**config.mk**
```make
export PLATFORM = ihp-sg13g2
export DESIGN_NAME = request_encoder_flat
export DESIGN_NICKNAME = d
export VERILOG_FILES = /design/src/rtl/request_encoder_if.sv /design/src/rtl/request_encoder.sv /design/src/flat_wrapper.sv
export SDC_FILE = /design/constraint.sdc
export NUM_CORES = 1
export LEC_CHECK = 0
export ABC_AREA = 1
export BUFFER_PORTS_ARGS = -buffer_cell sg13g2_buf_2
export CORE_UTILIZATION = 50
export DETAILED_ROUTE_END_ITERATION = 8
export GPL_TIMING_DRIVEN = 0
export HOLD_SLACK_MARGIN = 0.12
export MAX_ROUTING_LAYER = Metal4
export PLACE_DENSITY = 0.74
export SYNTH_ARGS = -nofsm -noshare
export SYNTH_HDL_FRONTEND = slang
export SYNTH_SLANG_ARGS = --single-unit
export TNS_END_PERCENT = 20
```
**constraint.sdc**
```tcl
create_clock -name clock -period 5.8 [get_ports clock]
set_input_delay 1.16 -clock clock [delete_from_list [all_inputs] [get_ports clock]]
set_output_delay 1.16 -clock clock [all_outputs]
set_load 0.01 [all_outputs]
```
**src/rtl/request_encoder_if.sv**
```systemverilog
// Handshake bundle between a request-vector producer and the request encoder.
// The slave modport is the encoder's view; master is the producer/consumer side.
interface request_encoder_if;
  logic        load_valid;
  logic [15:0] load_vector;
  logic        load_ready;
  logic [3:0]  out_address;
  logic        out_valid;
  logic        out_ready;
  logic [4:0]  pending_count;
  logic        done;

  modport slave (
    input  load_valid,
    input  load_vector,
    input  out_ready,
    output load_ready,
    output out_address,
    output out_valid,
    output pending_count,
    output done
  );

  modport master (
    output load_valid,
    output load_vector,
    output out_ready,
    input  load_ready,
    input  out_address,
    input  out_valid,
    input  pending_count,
    input  done
  );
endinterface

```
**src/rtl/request_encoder.sv**
```systemverilog
// Drains a 16-line request vector one address per handshake in fixed priority order,
// reporting the remaining popcount and pulsing done once the vector is empty.
module request_encoder #(
  parameter bit LSB_FIRST = 1'b1
) (
  input  logic              clock,
  input  logic              reset,
  request_encoder_if.slave  bus
);

  typedef enum logic {
    IDLE = 1'b0,
    EMIT = 1'b1
  } state_t;

  state_t      state_q, state_d;
  logic [15:0] pending_q, pending_d;
  logic        done_q, done_d;
  logic [3:0]  selAddr;
  logic [4:0]  popCount;

  // Priority pick: the last match in scan order wins, so scan away from the favoured end.
  always_comb begin
    selAddr = 4'd0;
    if (LSB_FIRST) begin
      for (int i = 15; i >= 0; i--) begin
        if (pending_q[i]) selAddr = 4'(i);
      end
    end else begin
      for (int i = 0; i < 16; i++) begin
        if (pending_q[i]) selAddr = 4'(i);
      end
    end
  end

  always_comb begin
    popCount = 5'd0;
    for (int i = 0; i < 16; i++) begin
      popCount = popCount + 5'(pending_q[i]);
    end
  end

  always_comb begin
    state_d   = state_q;
    pending_d = pending_q;
    done_d    = 1'b0;
    case (state_q)
      IDLE: begin
        if (bus.load_valid) begin
          if (bus.load_vector != 16'h0000) begin
            pending_d = bus.load_vector;
            state_d   = EMIT;
          end else begin
            done_d = 1'b1;
          end
        end
      end
      EMIT: begin
        if (bus.out_ready) begin
          pending_d = pending_q & ~(16'h0001 << selAddr);
          if (pending_d == 16'h0000) begin
            state_d = IDLE;
            done_d  = 1'b1;
          end
        end
      end
      default: begin
        state_d   = IDLE;
        pending_d = 16'h0000;
      end
    endcase
  end

  // Reset discards any partially drained vector without signalling completion.
  always_ff @(posedge clock or negedge reset) begin
    if (!reset) begin
      state_q   <= IDLE;
      pending_q <= 16'h0000;
      done_q    <= 1'b0;
    end else begin
      state_q   <= state_d;
      pending_q <= pending_d;
      done_q    <= done_d;
    end
  end

  assign bus.load_ready    = (state_q == IDLE);
  assign bus.out_valid     = (state_q == EMIT);
  assign bus.out_address   = (state_q == EMIT) ? selAddr : 4'd0;
  assign bus.pending_count = popCount;
  assign bus.done          = done_q;

endmodule

```
**src/flat_wrapper.sv**
```systemverilog
// flat-port wrapper written by rule: the top's interface ports become plain ports
module request_encoder_flat 
#(
  parameter bit LSB_FIRST = 1'b1
)
  (clock, reset, bus_load_valid, bus_load_vector, bus_out_ready, bus_load_ready, bus_out_address, bus_out_valid, bus_pending_count, bus_done);
  request_encoder_if bus_i ();
  input  logic clock;
  input  logic reset;
  input wire logic [$bits(bus_i.load_valid)-1:0] bus_load_valid;
  input wire logic [$bits(bus_i.load_vector)-1:0] bus_load_vector;
  input wire logic [$bits(bus_i.out_ready)-1:0] bus_out_ready;
  output wire logic [$bits(bus_i.load_ready)-1:0] bus_load_ready;
  output wire logic [$bits(bus_i.out_address)-1:0] bus_out_address;
  output wire logic [$bits(bus_i.out_valid)-1:0] bus_out_valid;
  output wire logic [$bits(bus_i.pending_count)-1:0] bus_pending_count;
  output wire logic [$bits(bus_i.done)-1:0] bus_done;
  assign bus_i.load_valid = bus_load_valid;
  assign bus_i.load_vector = bus_load_vector;
  assign bus_i.out_ready = bus_out_ready;
  assign bus_load_ready = bus_i.load_ready;
  assign bus_out_address = bus_i.out_address;
  assign bus_out_valid = bus_i.out_valid;
  assign bus_pending_count = bus_i.pending_count;
  assign bus_done = bus_i.done;
  request_encoder #(.LSB_FIRST(LSB_FIRST)) u_core (.clock(clock), .reset(reset), .bus(bus_i));
endmodule
```
==> results of run 1 <==
-- final cells by class --
class | count | area, sq um
clock buffer | 5 | 72.58
fill | 366 | 2390
clock inverter | 2 | 10.89
buffer | 5 | 36.29
timing repair buffer | 40 | 346.6
sequential | 18 | 881.8
multi-input combinational | 201 | 1840
inverter | 54 | 301.2
-- Yosys cell counts, drive strengths merged --
cell    number  area (sq um)
inv         54         301.2
nand2       38         286.7
o21ai       36         326.6
a21oi       34         319.3
nor2        27         196.0
nand3       23         208.7
dfrbpq      18         881.8
xnor2       13         188.7
nor2b       10         97.98
buf          5         36.29
nand2b       4         36.29
nand4        4         43.55
nor3         3         34.47
nor4         3         32.66
a21o         2         25.40
and2         2         18.14
nand3b       2         25.40
-- cells by family after synthesis --
group,synth area share
AND/OR/NAND/NOR,0.3203
flip-flops,0.2883
XOR/XNOR,0.06168
AO/OA/AOI/OAI,0.2195
buffers and inverters,0.1103
-- per-layer routing --
| layer | vias up | wire [microns] |
|---|---|---|
| Metal2 | 821 | 3473 |
| Metal4 | 0 | 364 |
| Metal5 | - | 0 |
| Metal3 | 58 | 2879 |
| Metal1 | 1010 | - |
-- flip-flops by register name, indices dropped and copies added (netlist names) --
register              cells
u_core.bus.done           1
u_core.bus.out_valid      1
u_core.pending_q         16
-- worst reg2reg max path, stage by stage (launching register included) --
cell	delay, ps
dfrbpq_1	190
inv_1	100
nand2_1	100
o21ai_1	110
nand3_1	90
nand3_1	60
nand3_1	80
a21oi_1	150
inv_1	70
nor2_1	70
inv_1	60
nor2_1	100
a21oi_1	120
nor4_1	180
nand2_1	80
nor2_1	70
nand3_1	130
nand2_1	70
nand2_1	60
-- per-stage QoR --
stage	setup slack, ps	hold slack, ps	util
2_1_floorplan	2912	307.4	-
3_3_place_gp	2650	323.4	0.5682
3_5_place_dp	2602	328.5	0.5793
4_1_cts	2373	342.5	0.5935
5_1_grt	2098	353.5	0.5935
6_report	2382	338.7	0.5935
-- final timing paths --
check                                           from                    to  depth (start not counted)
worst max-delay path             u_core.pending_q[1]  bus_pending_count[3]                         17
worst min-delay path             u_core.pending_q[1]   u_core.pending_q[1]                          2
worst max register to register  u_core.pending_q[12]  u_core.bus.out_valid                         18
worst min register to register   u_core.pending_q[1]   u_core.pending_q[1]                          2
max in group asynchronous                      reset   u_core.pending_q[3]                          2
min in group asynchronous                      reset   u_core.pending_q[8]                          1
==> flow_summary.ini, run 1 <==
[clock_network]
cts_made_buffers = 5
cts_resized = 0
path_clk_slew_ps = 50
cts_tree = built
postCtsSetupBuffers = 0
htreeDepth = 2
cts.sinks = 18
clockBufferDepth = 2
cts_hold_buf = 0
clock-root-buffer = buf_4
worstSkewPairLatency_ps = 200

[cells_and_area]
layout_common_cells = inv_1, o21ai_1, nand2_1
final_common_cell = inv_1
areaGrowthSynthToFinish_pct = 14.06
final_nets = 345
design_area_sq_mm = 0.003489
final_cells = 325
diodes = 0
drive_gt1_frac = 0.1415

[floorplan]
nWellTaps = 0
fp.dieW_microns = 113.2
die-area_sq_mm = 0.01282
rows = 20
start_util = 0.5204
core_area_sq_mm = 0.005879
die_h_microns = 113.2
ioPinCount = 32

[grt]
grt.metal3_usage = 0.1152
grt_use_total = 0.1078
grt_pass1_wl_microns = 10830
grt_pass1_vias = 1884
grt_overflow = 0
antenna_found_initial = 0
grt_use_metal2 = 0.2025
metal4_usage = 0.003407
top_usage_layer = Metal2
grt_start_max_net_pins = 9

[synth]
synth_cells = 278
synth-warning-count = 1
synth.distinct_cells = 23
seq_area_frac_synth = 0.2883
synth_nets = 298
synth_area_sq_mm = 0.003059
syn_avg_cell_area_sq_um = 11.00
synth.ff_latch_count = 18

[routing]
dr.pass1.iters = 4
routedWlPerCell_microns = 20.66
via_count = 1889
drtIter0Drc = 192
drcViolationCount = 0
viasPerCell = 5.812
postRouteAntennaNets = 0
wirelength_microns = 6716

[setup_path]
critical_path.top_delay_family = simple AND/OR/NAND/NOR gates
path_class = flop to output port
required_ps = 4640
slowest_stage = dfrbpq_1
crit_fanout = 6
path_buf_inv = 1
path_common_cell = nand3_1
r2r_slack_ps = 3800
cp-end-kind = output port
critPathArrivalTime_ps = 2260
max_stage_delay_ps = 220
crit_path_start_kind = flop
crit_chain = nand2_2 > nand3_1 > nand2_1 > nand2_1 > nand3_1 > nand3_1 > nand3_1 > a21oi_1 > xnor2_1 > xnor2_1 > xnor2_1 > nor2b_2 > nor2b_2 > nor2b_1 > nor2b_1 > nor2_1 > buf_2

[timing]
finalClockSkew_ps = 8.348
slew_headroom = 0.9045
drv_fanout = 0
fin_crit_ps = 3418
tns_ps = 0
setup_viol = 0
clock.fmax_mhz = 292.6
fin_crit_sh = 0.5893
slew_violations = 0
worst_slew_pin_slew_ps = 239.4
hold_viol = 0
grt_setup_unrepaired = false

[status]
outcome = complete, no violations

[place]
placed_cells = 318
io_buffers = 31
placed_cell_area_sq_mm = 0.003406
gp_congestion = 0.6474
dpl.hpwl_microns = 5692

[worst_hold_path]
hp-class = flop to flop

[job]
cap_violations = 0
Power of run 1 is left out: the tool's default activity adds up to more than one toggle a clock period on the data nets, which glitch-free logic cannot reach.
==> inputs of run 2 (changes only) <==
Settings changed: ABC_AREA 1 to 0, PLACE_DENSITY 0.74 to 0.76.
Clock period 5.8 ns to 3 ns, I/O delays scaled along.
==> run 2 against run 1 <==
  * Register-to-register slack worse by 3100 ps
  * Synthesized cell count increased by 5.0%
  * Area after synthesis up 16%
  * Critical path depth is 3 lower
  * Non-clock buffer count is 28 higher
  * Critical endpoint unchanged
  * Clock skew fell by 3.9 ps
  * Wire length increased by 27%
  * Setup slack got worse by 2200 ps
  * Die area grew 11%
  * Design area grew 17%
  * First-iteration DRC count up 48%
==> flow_summary.ini, run 2 <==
[status]
outcome = complete, no violations

[synth]
synth_area_sq_mm = 0.003538
synth_most_common_cell = o21ai_1
synth_common_cells = o21ai_1, inv_1, nor2_1, nand2_1
synth.distinct_cells = 34
yosys.area.top_type_share = 0.2493
synth.ff_latch_count = 18
yosys.area.top_type = dfrbpq_1
synth-warning-count = 1
syn_avg_cell_area_sq_um = 12.12
synth_nets = 312
synth_cells = 292
synthTopCellsByArea = dfrbpq_1, o21ai_1, xnor2_1
yosys_most_used_dff = dfrbpq_1
seq_area_frac_synth = 0.2493

[place]
gp_congestion = 0.6610
dpl.hpwl_microns = 6762
io_buffers = 31
pre_cts_slack_ps = 56.09

[cells_and_area]
num-fill-cells = 394
drive_gt1_frac = 0.1521
diodes = 0
largest-register = u_core.pending_q
layout_common_cells = o21ai_1, buf_2, buf_1
largest_reg_flops = 16
final_nets = 375
areaGrowthSynthToFinish_pct = 15.85
final_common_cell = o21ai_1
final_core_util = 0.6182

[routing]
viasPerCell = 6.732
wl_metal4_microns = 678
wirelength_metal2_microns = 4034
drcViolationCount = 0
postRouteAntennaNets = 0
routedWlPerCell_microns = 23.94
dr_wl_metal3_microns = 3784
wirelength_microns = 8497
drtIter0Drc = 284
via_count = 2390
dr.pass1.iters = 4

[timing]
hold_viol = 0
worst_slew_pin_slew_ps = 401.2
fin_crit_sh = 0.9317
slew_violations = 0
clock.fmax_mhz = 357.8
tns_ps = 0
fin_crit_ps = 2795
timing.final.ws_setup_ps = 205.0
slew_headroom = 0.8400
finalClockSkew_ps = 4.451
grt_setup_unrepaired = false
setup_viol = 0
drv_fanout = 0

[floorplan]
ioPinCount = 32
nWellTaps = 0
core_area_sq_mm = 0.006630
rows = 21
die_h_microns = 119.1
fp.dieW_microns = 119.1
start_util = 0.5337
die-area_sq_mm = 0.01419

[setup_path]
crit_path_start_kind = flop
path_class = flop to output port
slowest_stage = xor2_1
max_stage_delay_ps = 210
crit_fanout = 8
crit_chain = buf_8 > buf_2 > xnor2_1 > xnor2_1 > buf_2 > nor4_1 > or3_1 > nor3_2 > xor2_1 > xnor2_1 > a21o_2 > a21oi_2 > a221oi_1 > buf_2
required_ps = 2400
critPathArrivalTime_ps = 2190
cp-end-kind = output port

[clock_network]
path_clk_slew_ps = 40
htreeDepth = 2
cts.sinks = 18
worstSkewPairLatency_ps = 190
clock-root-buffer = buf_4
clockBufferDepth = 2
cts_tree = built
cts_made_buffers = 5

[grt]
grt_use_total = 0.1162
antenna_found_initial = 0
grt_pass1_wl_microns = 13540
grt_start_max_net_pins = 9
grt_pass1_vias = 2281
grt_overflow = 0

[job]
cap_violations = 0

[worst_hold_path]
hp-class = flop to flop
==> run 2: metrics by stage <==
stage / std cells / hold WS [ps] / cell area [sq um]
after detailed placement: 342 / 373.3 / 3957
after floorplan: 292 / 330.8 / 3538
after global placement: 323 / 373.0 / 3819
after global routing: 355 / 415.7 / 4099
final: 355 / 402.7 / 4099
after CTS: 350 / 385.5 / 4048
==> run 2: cells by family after synthesis <==
| logic type | count (synthesis) | synth area share |
|---|---|---|
| compound gates | 85 | 0.2460 |
| xor+xnor | 20 | 0.08207 |
| buf+inv | 45 | 0.09181 |
| flops | 18 | 0.2493 |
| mux | 2 | 0.01026 |
| simple gates | 122 | 0.3206 |
==> run 2: worst paths after layout <==
path	from	endpoint	slack [ps]	depth (start not counted)
max	u_core.pending_q[0]	bus_pending_count[3]	210	14
min	u_core.pending_q[4]	u_core.pending_q[4]	400	2
max reg2reg	u_core.pending_q[0]	u_core.bus.done	690	12
min reg2reg	u_core.pending_q[4]	u_core.pending_q[4]	400	2
max in group asynchronous	reset	u_core.pending_q[3]	2100	2
min in group asynchronous	reset	u_core.pending_q[6]	600	1
==> run 2: area by class of cell <==
| cell class | count | area, sq um | share of cell area |
|---|---|---|---|
| Clock buffer | 5 | 72.58 | 0.01771 |
| Buffer | 17 | 172.4 | 0.04205 |
| Sequential cell | 18 | 881.8 | 0.2151 |
| Timing Repair Buffer | 56 | 477.2 | 0.1164 |
| Clock inverter | 2 | 10.89 | 0.002656 |
| Multi-Input combinational cell | 229 | 2332 | 0.5688 |
| Inverter | 28 | 152.4 | 0.03718 |
==> run 2: repair_timing <==
item,CTS,global route
setup buffers,1,5
hold buffers,0,0
pin swaps,1,5
gates resized for setup,0,5
setup endpoints to repair,3,4
==> run 2: worst max-delay path, delay by kind of cell (launching register included) <==
family                 cells  cell delay [ps]
XOR/XNOR                   4              650
buffers and inverters      4              460
AO/OA/AOI/OAI              3              380
AND/OR/NAND/NOR            3              340
flip-flops                 1              190
==> run 2: metal layers <==
layer   part of all wire  vias to the layer above  track usage
Metal5                 0                        -            -
Metal4             0.080                        0     0.005373
Metal3              0.45                      125       0.1324
Metal2              0.47                     1095       0.2055
Metal1                 -                     1170            -
Power of run 2 is left out for the same reason.
==> inputs of run 3 (changes only) <==
Settings changed: BUFFER_PORTS_ARGS -buffer_cell sg13g2_buf_2 to not set, CORE_UTILIZATION 50 to 47, DONT_BUFFER_PORTS set to 1, PLACE_DENSITY 0.76 to 0.67.
==> run 3 against run 2 <==
  * Largest cell class unchanged
  * Critical endpoint is now bus_pending_count[2]
  * Register-to-register slack improved by 50 ps
  * Fmax rose by 1.8%
  * Wire length is 4.1% lower
  * Utilization is 9.1 points lower
  * Critical path depth did not move
  * Count of clock-buffer cells in the layout is the same
  * Sequential share of layout area grew 1.8 points
  * Cell count down 9.6%
  * Non-clock buffer count down 34
  * Global-route usage decreased by 0.46 points
==> flow_summary.ini, run 3 (same netlist as run 2, synthesis figures left out) <==
[place]
dpl.hpwl_microns = 6633
placed_cell_area_sq_mm = 0.003661
gp_congestion = 0.6490
io_buffers = 0

[cells_and_area]
seq_area_sq_um = 881.8
multi_input_area_sq_mm = 0.002332
drive_gt1_frac = 0.07165
areaGrowthSynthToFinish_pct = 7.128
num-fill-cells = 456
largest-register = u_core.pending_q
largest_reg_flops = 16
final_nets = 341
design_area_sq_mm = 0.003790
diodes = 0
layout_common_cells = o21ai_1, buf_1, inv_1
final_common_cell = o21ai_1

[timing]
tns_ps = 0
setup_viol = 0
slew_violations = 0
worst_slew_pin_slew_ps = 357.5
fin_crit_ps = 2747
hold_viol = 0
grt_setup_unrepaired = false
drv_fanout = 0
clock.fmax_mhz = 364.1
fin_crit_sh = 0.9155
slew_headroom = 0.8574
finalClockSkew_ps = 6.212

[setup_path]
crit_path_start_kind = flop
critPathArrivalTime_ps = 2150
required_ps = 2400
rr_endpoint = u_core.bus.done
crit_fanout = 8
r2r_slack_ps = 740
reg2reg_depth = 12
cp-end-kind = output port
rr_startpoint = u_core.pending_q[2]
path_class = flop to output port

[routing]
drcViolationCount = 0
wirelength_microns = 8149
via_count = 2173
viasPerCell = 6.769
postRouteAntennaNets = 0
routedWlPerCell_microns = 25.39
dr.pass1.iters = 4
drtIter0Drc = 188

[grt]
grt_overflow = 0
grt_pass1_vias = 2220
grt_pass1_wl_microns = 13540
antenna_found_initial = 0
grt_use_total = 0.1116
grt_start_max_net_pins = 19

[status]
outcome = complete, no violations

[worst_hold_path]
worstHoldEndpoint = u_core.pending_q[4]
whs_path_depth = 2
hp-class = flop to flop
min_from = u_core.pending_q[4]

[floorplan]
rows = 22
start_util = 0.4924
nWellTaps = 0
core_area_sq_mm = 0.007185
fp.dieW_microns = 121.8
die-area_sq_mm = 0.01483
ioPinCount = 32
die_h_microns = 121.8

[clock_network]
cts_tree = built
cts_made_buffers = 5
worstSkewPairLatency_ps = 190
cts_hold_buf = 0
path_clk_slew_ps = 40
cts.sinks = 18
clock-root-buffer = buf_4
htreeDepth = 2
clockBufferDepth = 2

[job]
cap_violations = 0
==> run 3: metrics by stage <==
stage	utilization	setup slack, ps	hold slack (ps)	cells
3_5_place_dp	0.5096	72.03	379.1	309
4_1_cts	0.5222	38.80	392.4	317
6_report	0.5275	253.4	398.7	321
5_1_grt	0.5275	60.45	439.7	321
3_3_place_gp	0.4924	257.4	373.5	292
2_1_floorplan	-	559.5	330.8	292
==> run 3: worst max-delay path, cell delays in order, from the launching register on <==
cell and delay [ps]:
dfrbpq_1 190, buf_8 70, buf_2 120, xor2_1 140, xnor2_1 150, buf_2 150, a21oi_1 70, or3_1 160
nor3_2 100, xor2_1 180, buf_1 120, o21ai_1 80, or3_1 180, xnor2_1 110, xnor2_1 130
==> run 3: worst max path at each step <==
stage / end / depth (start not counted) / slack (ps) / start
after floorplan: bus_pending_count[3] / 11 / 560 / u_core.pending_q[2]
after global placement: bus_pending_count[3] / 10 / 260 / u_core.pending_q[4]
after detailed placement: bus_pending_count[3] / 13 / 70 / u_core.pending_q[0]
after CTS: bus_pending_count[3] / 13 / 40 / u_core.pending_q[0]
after global routing: bus_pending_count[2] / 14 / 60 / u_core.pending_q[2]
final: bus_pending_count[2] / 14 / 250 / u_core.pending_q[2]
==> run 3: final cells by class <==
type,instances,share of cell area
Clock buffer,5,0.01915
Clock inverter,2,0.002872
Timing Repair Buffer,22,0.04452
Multi-Input combinational cell,229,0.6151
Buffer,17,0.04548
Inverter,28,0.04021
Sequential cell,18,0.2326
==> run 3: timing repair <==
item / CTS / global route
setup buffers: 1 / 4
pin swaps: 1 / 5
gates resized for setup: 0 / 4
endpoints found under the hold margin: 0 / 0
setup endpoints to repair: 3 / 4
==> run 3: per-layer routing <==
| layer | wire length (microns) | GRT usage | share of wire | vias up |
|---|---|---|---|---|
| Metal1 | - | - | - | 1099 |
| Metal2 | 3802 | 0.2000 | 0.47 | 974 |
| Metal3 | 3791 | 0.1292 | 0.47 | 100 |
| Metal4 | 555 | 0.0003215 | 0.068 | 0 |
| Metal5 | 0 | - | 0 | - |
Power of run 3 is left out for the same reason.
